===== src/rtl/run_length_detector_if.sv =====
// Serial run detector bus: sampled data,
// qualifiers and detection outputs.
interface run_length_detector_if #(
  parameter int CNT_W = 8
);
  logic             x;
  logic             en;
  logic [1:0]       mode;
  logic             overlap;
  logic             clr_cnt;
  logic             z;
  logic             z_q;
  logic             run_bit;
  logic [CNT_W-1:0] det_cnt;

  modport master (
    output x, en, mode, overlap, clr_cnt,
    input  z, z_q, run_bit, det_cnt
  );

  modport slave (
    input  x, en, mode, overlap, clr_cnt,
    output z, z_q, run_bit, det_cnt
  );
endinterface


===== src/rtl/run_length_detector.sv =====
// Parametrised run detector: flags RUN_LEN
// equal sampled bits with a saturating hit count.
module run_length_detector #(
  parameter int RUN_LEN = 3,
  parameter int CNT_W   = 8
) (
  input logic clk,
  input logic rst,
  run_length_detector_if.slave b
);
  localparam int CW = $clog2(RUN_LEN);
  localparam logic [CW-1:0] TOP =
    CW'(RUN_LEN - 1);
  localparam logic [CNT_W-1:0] CMAX = '1;

  typedef enum logic {
    EMPTY = 1'b0,
    TRACK = 1'b1
  } st_t;

  st_t              st_q, st_d;
  logic [CW-1:0]    cnt_q, cnt_d;
  logic             last_q, last_d;
  logic             zq_q;
  logic [CNT_W-1:0] det_q, det_d;
  logic             hit;
  logic             allow;
  logic             z;

  // state, run tracking and output registers
  always_ff @(posedge clk or posedge rst) begin
    if (rst) begin
      st_q   <= EMPTY;
      cnt_q  <= '0;
      last_q <= 1'b0;
      zq_q   <= 1'b0;
      det_q  <= '0;
    end else begin
      st_q   <= st_d;
      cnt_q  <= cnt_d;
      last_q <= last_d;
      zq_q   <= z;
      det_q  <= det_d;
    end
  end

  // next state: run length follows sampled bits only
  always_comb begin
    st_d   = st_q;
    cnt_d  = cnt_q;
    last_d = last_q;
    if (b.en) begin
      unique case (st_q)
        EMPTY: begin
          st_d   = TRACK;
          last_d = b.x;
          cnt_d  = CW'(1);
        end
        TRACK: begin
          if (b.x != last_q) begin
            last_d = b.x;
            cnt_d  = CW'(1);
          end else if (cnt_q != TOP) begin
            cnt_d = cnt_q + 1'b1;
          end else if (z && !b.overlap) begin
            st_d  = EMPTY;
            cnt_d = '0;
          end
        end
        default: begin
          st_d = EMPTY;
        end
      endcase
    end
  end

  // outputs: Mealy detect and saturating count
  always_comb begin
    allow = 1'b0;
    unique case (1'b1)
      b.mode[1]:
        allow = 1'b1;
      (!b.mode[1] && !b.mode[0]):
        allow = b.x;
      (!b.mode[1] && b.mode[0]):
        allow = !b.x;
      default:
        allow = 1'b0;
    endcase
    hit = !rst && b.en &&
          (st_q == TRACK) &&
          (b.x == last_q) &&
          (cnt_q == TOP);
    z = hit && allow;
    det_d = det_q;
    if (b.clr_cnt) begin
      det_d = '0;
    end else if (z && det_q != CMAX) begin
      det_d = det_q + 1'b1;
    end
  end

  assign b.z       = z;
  assign b.z_q     = zq_q;
  assign b.run_bit = last_q;
  assign b.det_cnt = det_q;
endmodule


===== src/flat_wrapper.sv =====
// flat-port wrapper written by rule: the top's interface ports become plain ports
module run_length_detector_flat 
#(
  parameter int RUN_LEN = 3,
  parameter int CNT_W   = 8
)
  (clk, rst, b_x, b_en, b_mode, b_overlap, b_clr_cnt, b_z, b_z_q, b_run_bit, b_det_cnt);
  run_length_detector_if #(.CNT_W(CNT_W)) b_i ();
  input logic clk;
  input logic rst;
  input wire logic [$bits(b_i.x)-1:0] b_x;
  input wire logic [$bits(b_i.en)-1:0] b_en;
  input wire logic [$bits(b_i.mode)-1:0] b_mode;
  input wire logic [$bits(b_i.overlap)-1:0] b_overlap;
  input wire logic [$bits(b_i.clr_cnt)-1:0] b_clr_cnt;
  output wire logic [$bits(b_i.z)-1:0] b_z;
  output wire logic [$bits(b_i.z_q)-1:0] b_z_q;
  output wire logic [$bits(b_i.run_bit)-1:0] b_run_bit;
  output wire logic [$bits(b_i.det_cnt)-1:0] b_det_cnt;
  assign b_i.x = b_x;
  assign b_i.en = b_en;
  assign b_i.mode = b_mode;
  assign b_i.overlap = b_overlap;
  assign b_i.clr_cnt = b_clr_cnt;
  assign b_z = b_i.z;
  assign b_z_q = b_i.z_q;
  assign b_run_bit = b_i.run_bit;
  assign b_det_cnt = b_i.det_cnt;
  run_length_detector #(.RUN_LEN(RUN_LEN), .CNT_W(CNT_W)) u_core (.clk(clk), .rst(rst), .b(b_i));
endmodule

===== config.mk =====
export PLATFORM = ihp-sg13g2
export DESIGN_NAME = run_length_detector_flat
export DESIGN_NICKNAME = d
export VERILOG_FILES = /design/src/rtl/run_length_detector_if.sv /design/src/rtl/run_length_detector.sv /design/src/flat_wrapper.sv
export SDC_FILE = /design/constraint.sdc
export NUM_CORES = 1
export LEC_CHECK = 0
export BUFFER_PORTS_ARGS = -buffer_cell sg13g2_buf_2
export CORE_AREA = 18 18 81 84
export CTS_BUF_LIST = sg13g2_buf_16
export DETAILED_ROUTE_END_ITERATION = 7
export DIE_AREA = 0 0 99 102
export GPL_TIMING_DRIVEN = 0
export PLACE_DENSITY = 0.64
export SYNTH_ARGS = -nofsm -noshare
export SYNTH_HDL_FRONTEND = slang
export SYNTH_SLANG_ARGS = --single-unit

===== constraint.sdc =====
create_clock -name clk -period 1.1 [get_ports clk]
set_input_delay 0.055 -clock clk [delete_from_list [all_inputs] [get_ports clk]]
set_output_delay 0.055 -clock clk [all_outputs]
set_load 0.01 [all_outputs]

### Word level (Yosys, flattened, before mapping)

Cells that the tools add are included.

| storage, ports and cells | value |
|---|---|
| register bits after elaboration | 13 |
| input port bits | 8 |
| output and inout port bits | 11 |

| cells by class | value |
|---|---|
| add/subtract/negate cells | 2 |
| eq/ne operators | 7 |
| muxes and demuxes | 13 |
| bitwise logic cells | 1 |
| reductions and logical operators | 17 |

Operator list:

| cell | number |
|---|---|
| two-way mux 8 bit | 2 |
| logical AND 1 bit | 9 |
| adder 8 x 1 -> 8 bit (second input constant) | 1 |
| inequality test 8 bit (second input constant) | 1 |
| two-way mux 2 bit | 3 |
| zero test 1 bit | 5 |
| two-way mux 1 bit | 4 |
| inequality test 2 bit (second input constant) | 2 |
| inequality test 4 bit (second input constant) | 1 |
| one-hot mux 1 bit (2 select lines) | 2 |
| one-hot mux 2 bit (2 select lines) | 1 |
| AND reduction 2 bit | 2 |
| one-hot mux 1 bit (3 select lines) | 1 |
| adder 2 x 1 -> 2 bit (second input constant) | 1 |
| == test 2 bit (second input constant) | 1 |
| nonzero test 2 bit | 1 |
| == test 1 bit | 1 |
| inequality test 1 bit | 1 |
| inverter 1 bit | 1 |

### Depth between registers and ports, before layout

Gate-level depths: netlist of run 1.

| logic depth | value |
|---|---|
| depth in word-level cells | 11 |
| gate-level depth with buffers | 4 |
| mapped depth without buffers | 4 |

### Least setup slack after synthesis of run 1

Ideal clock, no wire load.

| timing path | value |
|---|---|
| path kind | reg2reg |
| start point | register u_core.det_q[2] (netlist: u_core.b.det_cnt[2]) |
| end point | register u_core.det_q[5] (netlist: u_core.b.det_cnt[5]) |
| setup time | 122 ps |
| data arrival time | 926 ps |
| setup slack | 53 ps |
| cell stages (with the launch flop) | 5 |
| path buffers | 0 |
| path through | dfrbpq_1 -> and4_2 -> nand4_1 -> nand4_1 -> mux2_1 |

| on the way | value |
|---|---|
| word-level cells in the longest chain between the ends | 3 |
| elaborated cells between the ends (all ways) | 6 |
| classes of those cells | add/sub: 1; eq/ne: 1; mux: 2; reduce/logical: 2 |

RTL lines:

| what | RTL line | RTL |
|---|---|---|
| start: declaration | run_length_detector.sv:25 | `logic [CNT_W-1:0] det_q, det_d;` |
| start signal: assignment | run_length_detector.sv:43 | `det_q <= det_d;` |
| adder 8 x 1 -> 8 bit or inequality test 8 bit (tied branches) | run_length_detector.sv:99, run_length_detector.sv:98 |  |
| two-way mux 8 bit or logical AND 1 bit (tied branches) | run_length_detector.sv:98 | `end else if (z && det_q != CMAX) begin` |
| two-way mux 8 bit or nonzero test 2 bit (tied branches) | - |  |

Parallel ways exist; a longest one is shown, timed or not. The select of a mux whose other input is x is not followed.
A chain may end at the register's enable or synchronous reset.

### Final worst setup path of run 1

| timing path | value |
|---|---|
| start point | register u_core.last_q (netlist: u_core.b.run_bit) |
| end point | register u_core.det_q[3] (netlist: u_core.b.det_cnt[3]) |

| on the way | value |
|---|---|
| word-level cells in the longest chain between the ends | 6 |

RTL lines:

| what | RTL line | RTL |
|---|---|---|
| start: declaration | run_length_detector.sv:23 | `logic last_q, last_d;` |
| start signal: assignment | run_length_detector.sv:41 | `last_q <= last_d;` |
| == test 1 bit | run_length_detector.sv:92 | `(b.x == last_q) &&` |
| logical AND 1 bit | run_length_detector.sv:91 | `(st_q == TRACK) &&` |
| logical AND 1 bit | run_length_detector.sv:92 |  |
| logical AND 1 bit | run_length_detector.sv:94 | `z = hit && allow;` |
| logical AND 1 bit | run_length_detector.sv:98 |  |
| nonzero test 2 bit (no source line) | - |  |

Every way passes these cells.

==> results of run 1 <==
[area by class of cell]
| type | instances | area, um2 | share of cell area |
|---|---|---|---|
| inverter | 7 | 38.1 | 0.0228 |
| clock buffer | 3 | 136 | 0.0813 |
| clock inverter | 1 | 5.44 | 0.00325 |
| multi-input combinational | 57 | 626 | 0.374 |
| timing repair buffer | 25 | 223 | 0.133 |
| buffer | 1 | 7.26 | 0.00434 |
| sequential | 13 | 637 | 0.381 |
[metrics by stage]
stage	power, uW	utilization
floorplan	747	-
global placement	776	0.366
detailed placement	783	0.371
CTS	1330	0.411
global route	1370	0.417
finish	1320	0.417
[registers in the layout, indices dropped and copies added, names as in the netlist]
signal            flops
u_core.b.det_cnt      8
u_core.cnt_q          2
u_core.b.run_bit      1
u_core.b.z_q          1
u_core.st_q           1
[tightest hold or removal path, delay by kind of cell]
family	cells	cell delay [ns]
compound gates	1	0.05
buf+inv	2	0.10
[repair_timing]
item | CTS | global route
resized for setup | 1 | 0
setup buffers | 1 | 3
endpoints found under the setup margin | 7 | 6
pin swaps | 1 | 2
[report_power, final]
group | internal (uW) | switching, uW
registers | 669 | 16.9
logic | 50.1 | 50.4
clock network | 400 | 135
[synth_stat cells, drive strengths merged]
library cell  count
nand2             2
dfrbpq           13
and2              4
a21o              1
and3              2
o21ai             2
nor2              7
nand3b            1
buf               1
nand4             8
a21oi             3
xnor2             2
nand3             3
and4              1
inv               7
nand2b            1
or2               2
nor2b             9
a221oi            2
mux2              7
[per-layer routing]
metal	up-vias	routed length, um
Metal1	343	-
Metal2	276	1230
Metal3	4	1140
Metal4	0	14
Metal5	-	0
[logic make-up after synthesis]
family / synth area share
buf+inv: 0.0348
mux: 0.0974
xor+xnor: 0.0223
flops: 0.488
compound gates: 0.0668
simple gates: 0.291
[worst paths after layout]
path / to / from / depth (start not counted)
worst max-delay path: u_core.b.det_cnt[3]$_DFFE_PP0P_ / u_core.b.run_bit$_DFFE_PP0P_ / 5
worst min-delay path: u_core.st_q$_DFFE_PP0P_ / b_overlap / 3
worst max register to register: u_core.b.det_cnt[3]$_DFFE_PP0P_ / u_core.b.run_bit$_DFFE_PP0P_ / 5
worst min register to register: u_core.b.det_cnt[7]$_DFFE_PP0P_ / u_core.b.det_cnt[7]$_DFFE_PP0P_ / 2
max in group asynchronous: u_core.cnt_q[0]$_DFFE_PP0P_ / rst / 3
min in group asynchronous: u_core.b.det_cnt[5]$_DFFE_PP0P_ / rst / 3
==> out/metrics.csv, run 1 <==
metric;value;unit
ys_warn_count;1;
outcome;completed;
clock_skew;0.000411;ns
drc;0;
gr-usage-metal4;0;
drv_fanout;0;
synth_nets;86;
hold_violations;0;
worstMarginPinSlew;0.253;ns
grt_max_degree;9;
power_density;790;nW/um2
timing.critical_path.buf_inv;1;
max-cap-violations;0;
ys_top_cells_by_area;dfrbpq_1 (49%), mux2_1 (9.7%), nand4_1 (6.7%);
ant_nets;0;
end_kind;register;
synthCells;78;
wl_per_cell;22.3;um
syn_area;1300;um2
post-place-ws;-0.0459;ns
required;1.11;ns
grt_use_metal2;0.0837;
setup_ws;0.0893;ns
layout.cells.non_filler;107;
vdd_drop_max;7.84;mV
metal3_usage;0.0661;
layout_common_cells;buf_2 (19), dfrbpq_1 (13), inv_1 (8), nor2b_1 (8), nand4_1 (8);
num-nets-final;116;
port_buffers;18;
drive_gt1_frac;0.234;
clock_path_buffers;2;
path_clk_slew;0.02;ns
drt_iter0_markers;40;
dieArea;10100;um2
die_x;99;um
setup_viol;0;
max_stage_delay;0.21;ns
period_share;0.919;
dieHeight;102;um
grt_use_total;0.0371;
final_area;1670;um2
rsz0062_at_grt;false;
synth_seq_area_share;0.488;
rows;17;
hold_buffers;0;
grt_pass1_wl;4000;um
worst-path-max-fanout;5;
vias;623;
max-slew-margin-rel;0.899;
yosysTopAreaCell;dfrbpq_1;
critPathArrivalTime;1.02;ns
coreArea;4010;um2
gp_congestion;0.495;
drtPass1Iterations;4;
io_pins;19;
cts_root_buffer;buf_16;
diodes;0;
crit_family;simple AND/OR/NAND/NOR gates;
cts_tree;done;
yosysUniqueCellTypes;20;
dp.final_hpwl;1840;um
synth.avg_cell_area;16.7;um2
routed_via_density;5.82;
tap_cells;0;
htree_levels;1;
rrSetupSlack;0.09;ns
whs;0.122;ns
fin_crit;1.01;ns
antenna_found_initial;0;
synth_top_area_frac;0.488;
cts_made_buffers;3;
drt-total-wl;2390;um
ys_seq_elements;13;
crit_slowest_cell;dfrbpq_1;
layout_commonest_cell;buf_2;
cp-start-kind;register;
clock_latency;0.12;ns
power.leakage;0.154;uW
syn_to_final_growth;28.2;%
cts.sink_count;13;
start_util;0.325;
finalMaxSlewViolations;0;
grt_overflow_total;0;
n_fill_cell;260;
place_area;1490;um2
post-place-cells;99;
crit_type;reg2reg;
grt_busiest_layer;Metal2;
hp-class;in2reg;
first_global_vias;646;
max_freq;989;MHz
fin_tns_setup;0;ns
crit_chain;or2_1, a221oi_1, buf_2, nand4_1, mux2_1;
(Power assumes the default switching activity.)
==> run 2: changes to the inputs <==
Settings changed: CTS_BUF_LIST sg13g2_buf_16 to not set.
==> run 2 against run 1 <==
  * Cell count is 2.8% higher
  * Critical endpoint is now u_core.b.det_cnt[0]$_DFFE_PP0P_
  * Worst hold slack worse by 0.070 ns
  * Setup slack worse by 0.0044 ns
  * Clock power is 70% lower
  * Die area stayed put
  * Register-to-register slack hardly changed
  * Non-clock buffer count is 3 higher
  * Fmax is 0.43% lower
==> out/metrics.csv, run 2 (synthesis results as in run 1) <==
metric;value;unit;change
outcome;completed;;
finalMaxSlewViolations;0;;unchanged
power_density;590;nW/um2;-25%
setup_viol;0;;unchanged
multi_input_area;628;um2;+0.29%
gp_congestion;0.495;;unchanged
dieHeight;102;um;unchanged
drt_iter0_markers;40;;unchanged
rsz0062_at_grt;false;;
p_int;772;uW;-31%
layout_common_cells;buf_2 (22), buf_1 (9);;
r2r-start;u_core.b.det_cnt[2]$_DFFE_PP0P_;;
layout_commonest_cell;buf_2;;
largest_register_ffs;8;;unchanged
comb_power_share;0.111;;+0.035
tap_cells;0;;unchanged
diodes;0;;unchanged
wl_per_cell;22.4;um;+0.41%
hp-class;in2reg;;
power.leakage;0.156;uW;+0.99%
crit_slowest_cell;dfrbpq_2;;
drc;0;;unchanged
dp.final_hpwl;1840;um;unchanged
crit_chain;and4_2, nand4_1, buf_4, nand3_1, mux2_1;;
port_buffers;18;;unchanged
crit_family;simple AND/OR/NAND/NOR gates;;
grt_use_total;0.0385;;+0.00136
hold_violations;0;;unchanged
fin_tns_setup;0;ns;unchanged
drive_gt1_frac;0.282;;+0.0482
end_kind;register;;
htree_levels;1;;unchanged
timing.critical_path.buf_inv;1;;unchanged
vias;650;;+4.3%
period_share;0.923;;+0.00401
die_x;99;um;unchanged
cts_made_buffers;3;;unchanged
syn_to_final_growth;22.4;%;
p_switching;169;uW;-16%
cp-start-kind;register;;
max_stage_delay;0.22;ns;about the same
whs;0.0519;ns;-0.0701 ns
switching_share;0.179;;+0.0263
crit_type;reg2reg;;
path_clk_slew;0.08;ns;+0.06 ns
pwr-share-clk;0.169;;-0.236
fin_crit;1.02;ns;+0.00442 ns
startpoint;u_core.b.det_cnt[2]$_DFFE_PP0P_;;
coreArea;4010;um2;unchanged
grt_max_degree;9;;unchanged
rows;17;;unchanged
vdd_drop_max;3.71;mV;-53%
cts_root_buffer;buf_2;;
clock_latency;0.18;ns;+0.06 ns
cts.sink_count;13;;unchanged
min-delay-start;b_overlap;;
io_pins;19;;unchanged
routed_via_density;5.91;;+1.5%
drt-total-wl;2460;um;+3.2%
max-cap-violations;0;;unchanged
num-nets-final;119;;+2.6%
antenna_found_initial;0;;unchanged
required;1.18;ns;+0.07 ns
worstMarginPinSlew;0.252;ns;-0.00153 ns
clock_path_buffers;2;;unchanged
grt_overflow_total;0;;unchanged
first_global_vias;641;;-0.77%
max_freq;985;MHz;-0.43%
dieArea;10100;um2;unchanged
clock_skew;0.00703;ns;+0.00662 ns
hold_buffers;0;;unchanged
start_util;0.325;;unchanged
p_seq_frac;0.720;;+0.201
ff_latch_area;646;um2;+1.4%
drv_fanout;0;;unchanged
ant_nets;0;;unchanged
n_fill_cell;266;;+2.3%
cts_tree;done;;
max-slew-margin-rel;0.900;;about the same
drtPass1Iterations;4;;unchanged
grt_pass1_wl;4130;um;+3.2%
worst-path-max-fanout;6;;+1
critPathArrivalTime;1.10;ns;+0.08 ns
==> run 2: changes by cell type in the layout (fill, tap and decap cells not counted) <==
cell,change
dfrbpq_1,-5
dfrbpq_2,+5
buf_1,+3
buf_16,-3
buf_2,+3
and2_1,-1
and2_2,+1
==> run 2: stage by stage <==
stage	std cells	total power [uW]	util	area, um2	worst slack, ns
finish	110	942	0.398	1600	0.0849
global route	110	985	0.398	1600	0.00385
CTS	104	940	0.385	1540	0.0102
detailed placement	99	783	0.371	1490	-0.0459
global placement	96	776	0.366	1470	-0.0479
floorplan	78	747	-	1300	0.0526
==> run 2: final timing paths <==
kind,endpoint,slack [ns],cells past startpoint
hold / removal,u_core.st_q$_DFFE_PP0P_,0.05,3
setup reg to reg,u_core.b.det_cnt[0]$_DFFE_PP0P_,0.08,5
min in group asynchronous,u_core.b.det_cnt[5]$_DFFE_PP0P_,0.28,3
hold reg to reg,u_core.b.det_cnt[7]$_DFFE_PP0P_,0.33,2
max in group asynchronous,u_core.cnt_q[0]$_DFFE_PP0P_,0.72,3
setup / recovery,u_core.b.det_cnt[0]$_DFFE_PP0P_,0.08,5
==> run 2: tightest hold or removal path, stage by stage <==
cell	delay, ns
buf_2	0.06
inv_1	0.04
a21oi_1	0.05
==> run 2: routing by layer <==
layer / global-route usage / vias up / wire [um]
Metal1: - / 347 / -
Metal2: 0.0945 / 290 / 1250
Metal3: 0.0624 / 13 / 1170
Metal4: 0 / 0 / 40
Metal5: 0 / - / 0
==> run 2: final cells by class <==
type	instances	area share
Timing Repair Buffer	28	0.153
Multi-Input combinational cell	57	0.393
Inverter	7	0.0239
Clock inverter	1	0.00341
Clock buffer	3	0.0170
Sequential cell	13	0.405
Buffer	1	0.00455
==> run 2: repair_timing <==
action / CTS / global route
setup endpoints to repair: 8 / 7
endpoints found under the hold margin: 0 / 0
pin swaps: 1 / 2
gates resized for setup: 3 / 4
setup buffers: 1 / 6
==> run 2: power groups by stage <==
stage / Sequential [uW] / Clock (uW) / Combinational, uW
finish: 678 / 159 / 105
floorplan: 686 / 0 / 61.2
CTS: 676 / 167 / 96.5
global route: 679 / 187 / 118
global placement: 688 / 0 / 88.4
detailed placement: 689 / 0 / 93.9
==> run 3: changes to the inputs <==
Settings changed: PLACE_DENSITY 0.64 to 0.62, REMOVE_ABC_BUFFERS set to 1.
==> run 3 against run 2 <==
  * Sequential power is essentially flat
  * Count of clock-buffer cells in the layout is the same
  * Total power shrank 0.71%
  * Sequential share of layout area grew 0.24 points
  * Clock skew shrank 0.0037 ns
  * Die area is the same
  * Routed wire length shrank 3.3%
  * Core utilization shrank 0.45 points
  * Global-route usage shrank 0.28 points
  * Flip-flop and latch count is the same
  * First-iteration DRC count grew 45%
==> out/metrics.csv, run 3 (synthesis results as in run 1) <==
metric;value;unit;change
outcome;completed;;
diodes;0;;unchanged
grt_use_total;0.0357;;-0.00282
cp-start-kind;register;;
dieHeight;102;um;unchanged
vdd_drop_max;2.82;mV;-24%
wl_per_cell;22.0;um;-1.5%
clock_path_buffers;2;;unchanged
max-slew-margin-rel;0.908;;+0.00877
min-delay-start;b_overlap;;
port_buffers;18;;unchanged
grt_overflow_total;0;;unchanged
routed_via_density;5.69;;-3.8%
end_kind;register;;
ant_nets;0;;unchanged
hold_violations;0;;unchanged
power_density;592;nW/um2;+0.43%
rrSetupSlack;0.09;ns;about the same
dieArea;10100;um2;unchanged
cts.sink_count;13;;unchanged
io_pins;19;;unchanged
r2r-end;u_core.b.det_cnt[4]$_DFFE_PP0P_;;
gp_congestion;0.508;;+2.7%
tap_cells;0;;unchanged
worstMarginPinSlew;0.230;ns;-0.0220 ns
grt_pass1_wl;3890;um;-5.9%
required;1.16;ns;-0.02 ns
drt_iter0_markers;58;;+45%
dp.final_hpwl;1820;um;-0.72%
hold_buffers;0;;unchanged
path_clk_slew;0.08;ns;about the same
r2r_cells;5;;unchanged
fin_tns_setup;0;ns;unchanged
setup_ws;0.0853;ns;+0.000358 ns
drive_gt1_frac;0.269;;-0.0133
cts_root_buffer;buf_2;;
cts_made_buffers;3;;unchanged
clock_latency;0.17;ns;about the same
final_area;1580;um2;-1.1%
layout_common_cells;buf_2 (22), dfrbpq_1 (10), inv_1 (8), nor2b_1 (8), nand4_1 (8);;
max-cap-violations;0;;unchanged
drt-total-wl;2380;um;-3.3%
drv_fanout;0;;unchanged
drc;0;;unchanged
holdPathEnd;u_core.st_q$_DFFE_PP0P_;;
hp-class;in2reg;;
start_util;0.325;;unchanged
clock_skew;0.00331;ns;-0.00372 ns
die_x;99;um;unchanged
critPathArrivalTime;1.08;ns;-0.02 ns
r2r-start;u_core.st_q$_DFFE_PP0P_;;
num-nets-final;117;;-1.7%
largest_register_ffs;8;;unchanged
layout_commonest_cell;buf_2;;
place_area;1490;um2;unchanged
rows;17;;unchanged
finalMaxSlewViolations;0;;unchanged
coreArea;4010;um2;unchanged
grt_max_degree;9;;unchanged
worst-path-max-fanout;4;;-2
crit_type;reg2reg;;
drtPass1Iterations;5;;+1
wl_metal2;1330;um;+5.8%
period_share;0.922;;about the same
htree_levels;1;;unchanged
power.leakage;0.155;uW;-0.24%
syn_to_final_growth;21.0;%;
antenna_found_initial;0;;unchanged
total_power;935;uW;-0.71%
dr_wl_metal4;67;um;+68%
max_freq;985;MHz;about the same
post-place-ws;-0.0605;ns;-0.0146 ns
cts_tree;done;;
route.metal3.wl;987;um;-16%
final_util;0.394;;-0.00453
vias;614;;-5.5%
worstHoldPathCells;3;;unchanged
first_global_vias;641;;unchanged
setup_viol;0;;unchanged
fin_crit;1.01;ns;-0.000358 ns
==> run 3: changes by cell type in the layout (fill, tap and decap cells not counted), sizes merged <==
cell  before  now
buf       32   30
==> run 3: critical path, cell delays in order (launching register included) <==
cell      delay (ns)
dfrbpq_1        0.24
nand3b_1        0.14
a221oi_1        0.11
buf_2           0.13
nand4_1         0.14
mux2_1          0.16
==> run 3: cell type report <==
type                            instances  area, um2
Multi-Input combinational cell         57        628
Clock buffer                            3       27.2
Clock inverter                          1       5.44
Timing Repair Buffer                   27        238
Fill cell                             266       2430
Inverter                                7       38.1
Sequential cell                        13        642
==> run 3: worst max-delay path by stage <==
stage                               startpoint                               to  slack (ns)  cells after the start
2_1_floorplan  u_core.b.det_cnt[2]$_DFFE_PP0P_  u_core.b.det_cnt[5]$_DFFE_PP0P_        0.05                      4
3_3_place_gp   u_core.b.det_cnt[2]$_DFFE_PP0P_  u_core.b.det_cnt[1]$_DFFE_PP0P_       -0.05                      4
3_5_place_dp   u_core.b.det_cnt[2]$_DFFE_PP0P_  u_core.b.det_cnt[5]$_DFFE_PP0P_       -0.06                      4
4_1_cts           u_core.b.run_bit$_DFFE_PP0P_                              b_z        0.01                      4
5_1_grt                u_core.st_q$_DFFE_PP0P_  u_core.b.det_cnt[4]$_DFFE_PP0P_      -0.008                      5
6_report               u_core.st_q$_DFFE_PP0P_  u_core.b.det_cnt[4]$_DFFE_PP0P_        0.09                      5
==> run 3: repair_timing <==
item | 4_1_cts | 5_1_grt
endpoints found under the setup margin | 7 | 8
resized for setup | 2 | 3
pin swaps | 1 | 2
setup buffers | 1 | 4
==> run 3: routing by layer <==
| layer | up-vias | part of all wire | GRT usage |
|---|---|---|---|
| Metal2 | 259 | 0.56 | 0.0950 |
| Metal1 | 342 | - | - |
| Metal5 | - | 0 | 0 |
| Metal3 | 13 | 0.41 | 0.0520 |
| Metal4 | 0 | 0.028 | 0 |
==> run 3: stage by stage <==
step           cells  hold slack, ns
2_1_floorplan     77           0.108
3_3_place_gp      95           0.239
3_5_place_dp      99           0.245
4_1_cts          104          0.0590
5_1_grt          108          0.0475
6_report         108          0.0628
==> run 3: power by group <==
group	switching, uW	total [uW]	internal, uW
Combinational	51.6	103	51.3
Clock	96.5	154	57.7
Sequential	16.5	678	661
